## src/rtl/afifo_wr_arb.sv

```systemverilog
// Round-robin burst arbiter for the write port of one afifo.
// A requester is granted only once the FIFO has room for its whole burst.
module afifo_wr_arb #(
    parameter int NR = 4,
    parameter int DW = 128,
    parameter int AW = 4,
    parameter int LW = 8
) (
    input  logic             clk,
    input  logic             reset,
    input  logic [NR-1:0]    req_valid,
    input  logic [NR*LW-1:0] req_len,
    output logic [NR-1:0]    req_done,
    input  logic [NR-1:0]    s_valid,
    input  logic [NR*DW-1:0] s_data,
    output logic [NR-1:0]    s_ready,
    output logic             fifo_we,
    output logic [DW-1:0]    fifo_d,
    input  logic             fifo_wfull,
    input  logic [AW:0]      fifo_wcnt,
    output logic [NR-1:0]    grant,
    output logic             busy
);

    localparam int OW = $clog2(NR);
    localparam int FW = AW + 2;
    localparam int NW = ((LW > AW) ? LW : AW) + 2;
    localparam int CW = (NW > FW) ? NW : FW;

    typedef enum logic [1:0] {IDLE, WAIT, BURST} state_t;

    state_t          r_state;
    state_t          w_state_nxt;
    logic [OW-1:0]   r_owner;
    logic [OW-1:0]   r_last;
    logic [LW-1:0]   r_len_q;
    logic [LW-1:0]   r_cnt;
    logic [OW-1:0]   w_sel;
    logic            w_any;
    logic [LW-1:0]   w_sel_len;
    logic            w_last_beat;

    // An oversized burst is admitted only into an empty FIFO and then relies on wfull.
    function automatic logic f_fits(input logic [LW-1:0] len, input logic [AW:0] wcnt);
        logic [CW-1:0] need;
        logic [CW-1:0] free;
        logic [CW-1:0] depth;
        depth = CW'(1) << AW;
        need  = CW'(len) + CW'(1);
        free  = depth - CW'(wcnt);
        return (need <= free) || ((need > depth) && (wcnt == '0));
    endfunction

    always_comb begin
        logic [OW-1:0] cand;
        w_sel = '0;
        w_any = 1'b0;
        cand  = '0;
        for (int k = 1; k <= NR; k++) begin
            cand = OW'((int'(r_last) + k) % NR);
            if (!w_any && req_valid[cand]) begin
                w_any = 1'b1;
                w_sel = cand;
            end
        end
    end

    assign w_sel_len   = req_len[int'(w_sel)*LW +: LW];
    assign w_last_beat = (r_cnt == r_len_q);

    always_comb begin
        w_state_nxt = r_state;
        case (r_state)
            IDLE:    if (w_any) w_state_nxt = f_fits(w_sel_len, fifo_wcnt) ? BURST : WAIT;
            WAIT:    if (f_fits(r_len_q, fifo_wcnt)) w_state_nxt = BURST;
            BURST:   if (fifo_we && w_last_beat) w_state_nxt = IDLE;
            default: w_state_nxt = IDLE;
        endcase
    end

    always_comb begin
        grant    = '0;
        s_ready  = '0;
        req_done = '0;
        fifo_we  = 1'b0;
        fifo_d   = '0;
        if (r_state == BURST) begin
            grant[r_owner]    = 1'b1;
            s_ready[r_owner]  = ~fifo_wfull;
            fifo_we           = s_valid[r_owner] & ~fifo_wfull;
            fifo_d            = s_data[int'(r_owner)*DW +: DW];
            req_done[r_owner] = fifo_we & w_last_beat;
        end
    end

    assign busy = (r_state != IDLE);

    always_ff @(posedge clk) begin
        if (reset) begin
            r_state <= IDLE;
            r_cnt   <= '0;
            r_last  <= OW'(NR - 1);
        end else begin
            r_state <= w_state_nxt;
            if (r_state == BURST && fifo_we) begin
                if (w_last_beat) begin
                    r_cnt  <= '0;
                    r_last <= r_owner;
                end else begin
                    r_cnt <= r_cnt + LW'(1);
                end
            end
        end
    end

    // Owner and length are pure data; they are always reloaded in IDLE before use.
    always_ff @(posedge clk) begin
        if (r_state == IDLE && w_any) begin
            r_owner <= w_sel;
            r_len_q <= w_sel_len;
        end
    end

endmodule

```

## config.mk

```make
export PLATFORM = ihp-sg13g2
export DESIGN_NAME = afifo_wr_arb
export DESIGN_NICKNAME = d
export VERILOG_FILES = /design/src/rtl/afifo_wr_arb.sv
export SDC_FILE = /design/constraint.sdc
export NUM_CORES = 1
export LEC_CHECK = 0
export ABC_CLOCK_PERIOD_IN_PS = 1450
export BUFFER_PORTS_ARGS = -buffer_cell sg13g2_buf_1
export CAP_MARGIN = 25
export CORE_AREA = 18 18 220 223
export CTS_CLUSTER_DIAMETER = 100
export DETAILED_ROUTE_END_ITERATION = 10
export DIE_AREA = 0 0 238 241
export GPL_ROUTABILITY_DRIVEN = 0
export PLACE_DENSITY = 0.66
export SYNTH_ARGS = -nofsm -noshare
export SYNTH_HDL_FRONTEND = slang
export SYNTH_SLANG_ARGS = --single-unit
```

## constraint.sdc

```tcl
create_clock -name clk -period 1.45 [get_ports clk]
set_input_delay 0.29 -clock clk [delete_from_list [all_inputs] [get_ports clk]]
set_output_delay 0.29 -clock clk [all_outputs]
set_load 0.005 [all_outputs]
```

==> flow_metrics.env, run 1 <==
export IMPL_cts_clk_slew_worst_paths_ns=0.03
export IMPL_fin_util_pct=40.2
export IMPL_switching_share_pct=32.2
export IMPL_die_h_um=241
export IMPL_layout_worst_path_cycle_share_pct=115
export IMPL_critical_path_class="in -> reg"
export IMPL_grt_overflow=0
export IMPL_start_kind="input pin"
export IMPL_cts_tree="done"
export IMPL_max_vdd_ir_drop_uv=13000
export IMPL_wl_per_cell_um=44.5
export IMPL_synth_distinct_cells=35
export IMPL_whs_ns=0.320
export IMPL_final_hold_violation_count=0
export IMPL_final_area_um2=16200
export IMPL_pwr_share_seq_pct=13.1
export IMPL_grt_pass1_vias=8023
export IMPL_post_dp_cell_area_um2=15800
export IMPL_num_vias=7871
export IMPL_worst_slew_pin_slew_ns=0.344
export IMPL_clock_skew_ns=0.00305
export IMPL_switchingPower_mw=2.84
export IMPL_p_leak_nw=1610
export IMPL_core_um2=40400
export IMPL_syn2layout_area_growth_pct=70.0
export IMPL_synth_largest_area_cell="mux4_1"
export IMPL_finalNetCount=1869
export IMPL_hold_path_class="reg -> reg"
export IMPL_io_buffers=701
export IMPL_antenna_cells=0
export IMPL_cts_buffers=5
export IMPL_post_route_min_period_ns=1.66
export IMPL_ys_seq_elements=22
export IMPL_synth_yosys_warnings=1
export IMPL_regToRegSetupSlack_ns=-0.16
export IMPL_drive_gt1_share_pct=7.87
export IMPL_root_buffer="buf_8"
export IMPL_p_int_mw=5.99
export IMPL_totalPowerFinal_mw=8.83
export IMPL_num_io_pins=702
export IMPL_post_route_drc_count=0
export IMPL_cp_max_fo=3
export IMPL_num_rows=53
export IMPL_grt_usage_pct=12.6
export IMPL_syn_inst=506
export IMPL_drtPass1Iterations=5
export IMPL_clkPwrFrac_pct=4.8
export IMPL_violations="negative setup slack"
export IMPL_rsz0062_at_grt="true"
export IMPL_ys_flop_type="dfrbpq_1"
export IMPL_drt_initial_drc_count=556
export IMPL_antenna_found_initial=2
export IMPL_grt_pass1_wl_um=77200
export IMPL_grt_max_degree=9
export IMPL_synth_area_per_cell_um2=18.9
export IMPL_fill_cells=2538
export IMPL_power_density_nw_per_um2=544
export IMPL_htree_levels=2
export IMPL_insertion_delay_ns=0.14
export IMPL_maxSlewHeadroom_pct=86.3
export IMPL_drt_wl_total_um=58200
export IMPL_setup_viol=3
export IMPL_fmax_mhz=602
export IMPL_cap_violations=0
export IMPL_comb_power_share_pct=82.2
export IMPL_worst_setup_path_end_kind="flop"
export IMPL_worstPathArrival_ns=1.69
export IMPL_synth_area_leaders="mux4_1 55%, and2_1 13%, dfrbpq_1 11%"
export IMPL_routed_via_density=6.01
export IMPL_clockBufferDepth=2
export IMPL_drv_slew=0
export IMPL_dp_hpwl_um=54100
export IMPL_place_ws_ns=-0.353
export IMPL_initial_core_util_pct=23.7
export IMPL_antenna_left=0
export IMPL_synth_top_area_share_pct=54.6
export IMPL_die_w_um=238
export IMPL_clkSinkCount=22
export IMPL_syn_area_um2=9560
export IMPL_status="finished with violations"
export IMPL_n_tap_cell=0
export IMPL_layout_setup_ws_ns=-0.211
export IMPL_drv_fanout=0
export IMPL_ys_seq_area_share_pct=11.3
export IMPL_dieArea_um2=57400
export IMPL_cp_required_ns=1.48
## synthesized netlist by cell type, types with 8 or more instances
master and count:
mux4_1 137, nor2b_1 10, nor3_1 10, o21ai_1 18, nor2_1 21, a21oi_1 19, mux2_1 8, buf_2 16
buf_1 35, xnor2_1 9, inv_1 8, dfrbpq_1 22, nand2b_1 10, nand2_1 14, and2_1 134
## kinds of logic (layout without fill, tap and decap cells)
group	Yosys count	count (layout)	share of synthesized area [%]
AO/OA/AOI/OAI	45	45	4.57
XOR/XNOR	9	9	1.37
buffers and inverters	65	847	5.56
flip-flops	22	22	11.3
multiplexers	146	146	56.3
other	1	22	0.0759
AND/OR/NAND/NOR	218	218	20.8
## worst max-delay path, stage by stage
cell and delay, ns:
buf_16 0.06, o21ai_1 0.09, o21ai_1 0.06, a221oi_1 0.21
buf_2 0.15, buf_2 0.09, mux4_1 0.24, a221oi_1 0.19
a21oi_1 0.10, a22oi_1 0.10, and2_1 0.11
## placed cells by master, fill, tap and decap left out, drive strengths merged, types with 2 or more instances in the layout
cell and n:
nand4 2, buf 836, a221oi 3, a21o 2
o21ai 18, tiehi 22, xnor2 9, mux2 9
nand3b 2, nand2b 11, and2 134, dfrbpq 22
nor4 4, nor2 21, nor2b 10, a21oi 19
inv 11, mux4 137, a22oi 3, nor3 11
or2 3, and3 2, nand2 14
## power groups by stage
| stage | clock, mW | combinational (mW) | sequential (mW) |
|---|---|---|---|
| floorplan | 0 | 4.90 | 1.09 |
| global placement | 0 | 6.96 | 1.14 |
| detailed placement | 0 | 7.03 | 1.14 |
| CTS | 0.428 | 7.11 | 1.14 |
| global route | 0.454 | 7.61 | 1.17 |
| finish | 0.421 | 7.26 | 1.15 |
## path summary, 6_finish.rpt
check / from / endpoint / depth (start not counted)
worst min-delay path: r_cnt[4]$_SDFFE_PP0P_ / r_cnt[4]$_SDFFE_PP0P_ / 2
worst max-delay path: req_valid[0] / r_state[1]$_SDFFE_PP0P_ / 11
worst min register to register: r_cnt[4]$_SDFFE_PP0P_ / r_cnt[4]$_SDFFE_PP0P_ / 2
worst max register to register: r_last[0]$_SDFFE_PP1P_ / r_state[1]$_SDFFE_PP0P_ / 10
## timing repair
item,4_1_cts,5_1_grt
setup endpoints to repair,92,70
hold buffers,0,0
setup buffers,4,11
pin swaps,8,6
gates resized for setup,19,34
## cell type report
cell class	count	area, um^2	share of cell area (%)
timing repair buffer	831	6830	42.0
tie	22	160	0.983
sequential	22	1090	6.71
inverter	9	54.4	0.335
clock buffer	5	118	0.726
multi-input combinational	418	7980	49.1
clock inverter	2	10.9	0.0670
## through the flow
step / instances / setup TNS (ns)
after floorplan: 527 / -0.145
after global placement: 1293 / -0.552
after detailed placement: 1293 / -1.12
after CTS: 1304 / -0.344
after global routing: 1309 / -0.812
final: 1309 / -0.445
## metal layers
layer   vias to the layer above  track usage (%)  part of all wire (%)  wire length (um)
Metal5                        -           0.0535                  0.20               119
Metal3                      368             20.9                    46             26800
Metal2                     3772             29.5                    47             27500
Metal1                     3722                -                     -                 -
Metal4                        9             1.02                   6.5              3810
## flip-flops by register name, indices dropped and copies added, names as in the netlist
signal and cells:
r_state 2, r_last 2, r_cnt 8, r_len_q 8
r_owner 2
Power figures use the tool's default switching activity.
==> run 2, diff against run 1 <==
==> config.mk (replaced) <==
export PLATFORM = ihp-sg13g2
export DESIGN_NAME = afifo_wr_arb
export DESIGN_NICKNAME = d
export VERILOG_FILES = /design/src/rtl/afifo_wr_arb.sv
export SDC_FILE = /design/constraint.sdc
export NUM_CORES = 1
export LEC_CHECK = 0
export ABC_CLOCK_PERIOD_IN_PS = 1800
export BUFFER_PORTS_ARGS = -buffer_cell sg13g2_buf_1
export CAP_MARGIN = 25
export CORE_AREA = 18 18 223 226
export CTS_CLUSTER_DIAMETER = 100
export DETAILED_ROUTE_END_ITERATION = 10
export DIE_AREA = 0 0 241 244
export GPL_ROUTABILITY_DRIVEN = 0
export PLACE_DENSITY = 0.63
export SETUP_SLACK_MARGIN = 0.4
export SYNTH_ARGS = -nofsm -noshare
export SYNTH_HDL_FRONTEND = slang
export SYNTH_SLANG_ARGS = --single-unit
==> constraint.sdc (replaced) <==
create_clock -name clk -period 1.8 [get_ports clk]
set_input_delay 0.36 -clock clk [delete_from_list [all_inputs] [get_ports clk]]
set_output_delay 0.36 -clock clk [all_outputs]
set_load 0.005 [all_outputs]
==> run 2 against run 1 <==
The run now ends clean. Clock power fell by 21%. Worst hold slack better by 0.00068 ns. Wire length rose by 4.2%. Non-clock buffer count grew 26. Sequential power decreased by 20%. Design area increased by 15%. Via count is 2.6% higher. Register-to-register slack improved by 0.40 ns. Clock skew shrank 0.00088 ns. First-iteration DRC count down 4.0%. Critical path depth shrank 1. Total power increased by 5.5%. Critical endpoint unchanged.
==> flow_metrics.env, run 2 (synthesized netlist as in run 1, its figures left out) <==
export IMPL_rsz0062_at_grt="true"
export IMPL_power_density_nw_per_um2=499
export IMPL_fin_util_pct=44.7
export IMPL_antenna_found_initial=1
export IMPL_io_buffers=701
export IMPL_die_w_um=241
export IMPL_routed_via_density=6.05
export IMPL_drt_wl_total_um=60600
export IMPL_post_route_min_period_ns=1.65
export IMPL_drv_fanout=0
export IMPL_cp_required_ns=1.83
export IMPL_drive_gt1_share_pct=21.7
export IMPL_critPathBufInv=2
export IMPL_hold_buffers=0
export IMPL_cts_clk_slew_worst_paths_ns=0.03
export IMPL_cap_violations=0
export IMPL_drt_initial_drc_count=534
export IMPL_grt_pass1_vias=8087
export IMPL_critical_path_class="in -> reg"
export IMPL_grt_overflow=0
export IMPL_crit_chain="buf_16 -> o21ai_1 -> o21ai_1 -> a221oi_1 -> buf_8 -> mux4_1 -> a221oi_1 -> a21oi_1 -> a22oi_1 -> and2_1"
export IMPL_status="complete, no violations"
export IMPL_drtPass1Iterations=4
export IMPL_hold_path_class="reg -> reg"
export IMPL_initial_core_util_pct=22.9
export IMPL_final_cell_mix="619 x buf_1, 137 x mux4_1, 135 x buf_2"
export IMPL_num_io_pins=702
export IMPL_final_hold_violation_count=0
export IMPL_num_rows=54
export IMPL_max_vdd_ir_drop_uv=7880
export IMPL_grt_usage_pct=12.7
export IMPL_antenna_left=0
export IMPL_fmax_mhz=606
export IMPL_p_leak_nw=1620
export IMPL_maxSlewHeadroom_pct=86.9
export IMPL_clockBufferDepth=2
export IMPL_n_tap_cell=0
export IMPL_post_dp_cell_area_um2=15400
export IMPL_layout_commonest_cell="buf_1"
export IMPL_insertion_delay_ns=0.14
export IMPL_largestRegisters="r_cnt: 8 flops, r_len_q: 8 flops"
export IMPL_totalPowerFinal_mw=9.32
export IMPL_root_buffer="buf_8"
export IMPL_layout_setup_ws_ns=0.150
export IMPL_worst_slew_pin_slew_ns=0.328
export IMPL_drv_slew=0
export IMPL_core_um2=41700
export IMPL_post_route_drc_count=0
export IMPL_worst_setup_path_end_kind="flop"
export IMPL_setup_viol=0
export IMPL_finalNetCount=1895
export IMPL_cts_tree="done"
export IMPL_dp_hpwl_um=54900
export IMPL_clock_skew_ns=0.00218
export IMPL_dieArea_um2=58800
export IMPL_slowest_delay_ns=0.25
export IMPL_num_vias=8077
export IMPL_cts_buffers=5
export IMPL_crit_slowest_cell="mux4_1"
export IMPL_fin_cells=1336
export IMPL_worstPathArrival_ns=1.68
export IMPL_grt_max_degree=9
export IMPL_syn2layout_area_growth_pct=95.3
export IMPL_clkSinkCount=22
export IMPL_cp_max_fo=8
export IMPL_wl_per_cell_um=45.4
export IMPL_layout_worst_path_cycle_share_pct=91.7
export IMPL_htree_levels=2
export IMPL_final_area_um2=18700
export IMPL_regToRegSetupSlack_ns=0.24
export IMPL_place_ws_ns=-0.101
export IMPL_dpl_cell_count=1285
export IMPL_grt_pass1_wl_um=78300
export IMPL_die_h_um=244
export IMPL_cp_top_family="compound AO/OA/AOI/OAI gates"
export IMPL_start_kind="input pin"
run 2: changes by cell type in the layout (fill, tap and decap cells not counted), sizes merged:
| cell | previous run | this run |
|---|---|---|
| buf | 836 | 862 |
| antennanp | 0 | 1 |
run 2: what timing repair did:
item                                    in CTS  in global routing
pin swaps                                   21                 47
endpoints found under the setup margin     151                159
gates resized for setup                    261                124
setup buffers                               30                 13
run 2: final cells by class:
type	instances	area, um^2
Fill cell	2495	23100
Timing Repair Buffer	857	9140
Multi-Input combinational cell	418	8080
Sequential cell	22	1100
Tie cell	22	160
Clock buffer	5	118
Inverter	9	54.4
Clock inverter	2	10.9
Antenna cell	1	5.44
run 2: worst paths after layout:
path / from / endpoint / depth (start not counted)
setup reg to reg: r_last[0]$_SDFFE_PP1P_ / r_state[1]$_SDFFE_PP0P_ / 9
setup / recovery: req_valid[1] / r_state[1]$_SDFFE_PP0P_ / 10
hold reg to reg: r_cnt[3]$_SDFFE_PP0P_ / r_cnt[3]$_SDFFE_PP0P_ / 2
hold / removal: r_cnt[3]$_SDFFE_PP0P_ / r_cnt[3]$_SDFFE_PP0P_ / 2
run 2: routing by layer:
layer / part of all wire [%] / GRT usage [%] / vias up / routed length, um
Metal5: 0.23 / 0.0884 / - / 141
Metal4: 5.5 / 1.06 / 6 / 3330
Metal3: 45 / 20.2 / 333 / 27100
Metal2: 50 / 30.6 / 3966 / 30100
Metal1: - / - / 3772 / -
run 2: metrics by stage:
step	TNS (ns)	hold WS [ns]
after floorplan	0	0.299
after global placement	-0.0223	0.320
after detailed placement	-2.04	0.330
after CTS	0	0.325
after global routing	0	0.337
final	0	0.321
run 2: power by group:
part,switching [mW],internal [mW]
combinational,2.47,5.60
sequential,0.0794,0.835
clock,0.125,0.208
total,2.67,6.65
run 2: worst reg2reg max path: stages (launching register included):
cell and delay (ns):
dfrbpq_1 0.21, o21ai_1 0.06, o21ai_1 0.07, a221oi_1 0.21, buf_8 0.16, mux4_1 0.25, a221oi_1 0.19, a21oi_1 0.11
a22oi_1 0.09, and2_1 0.10
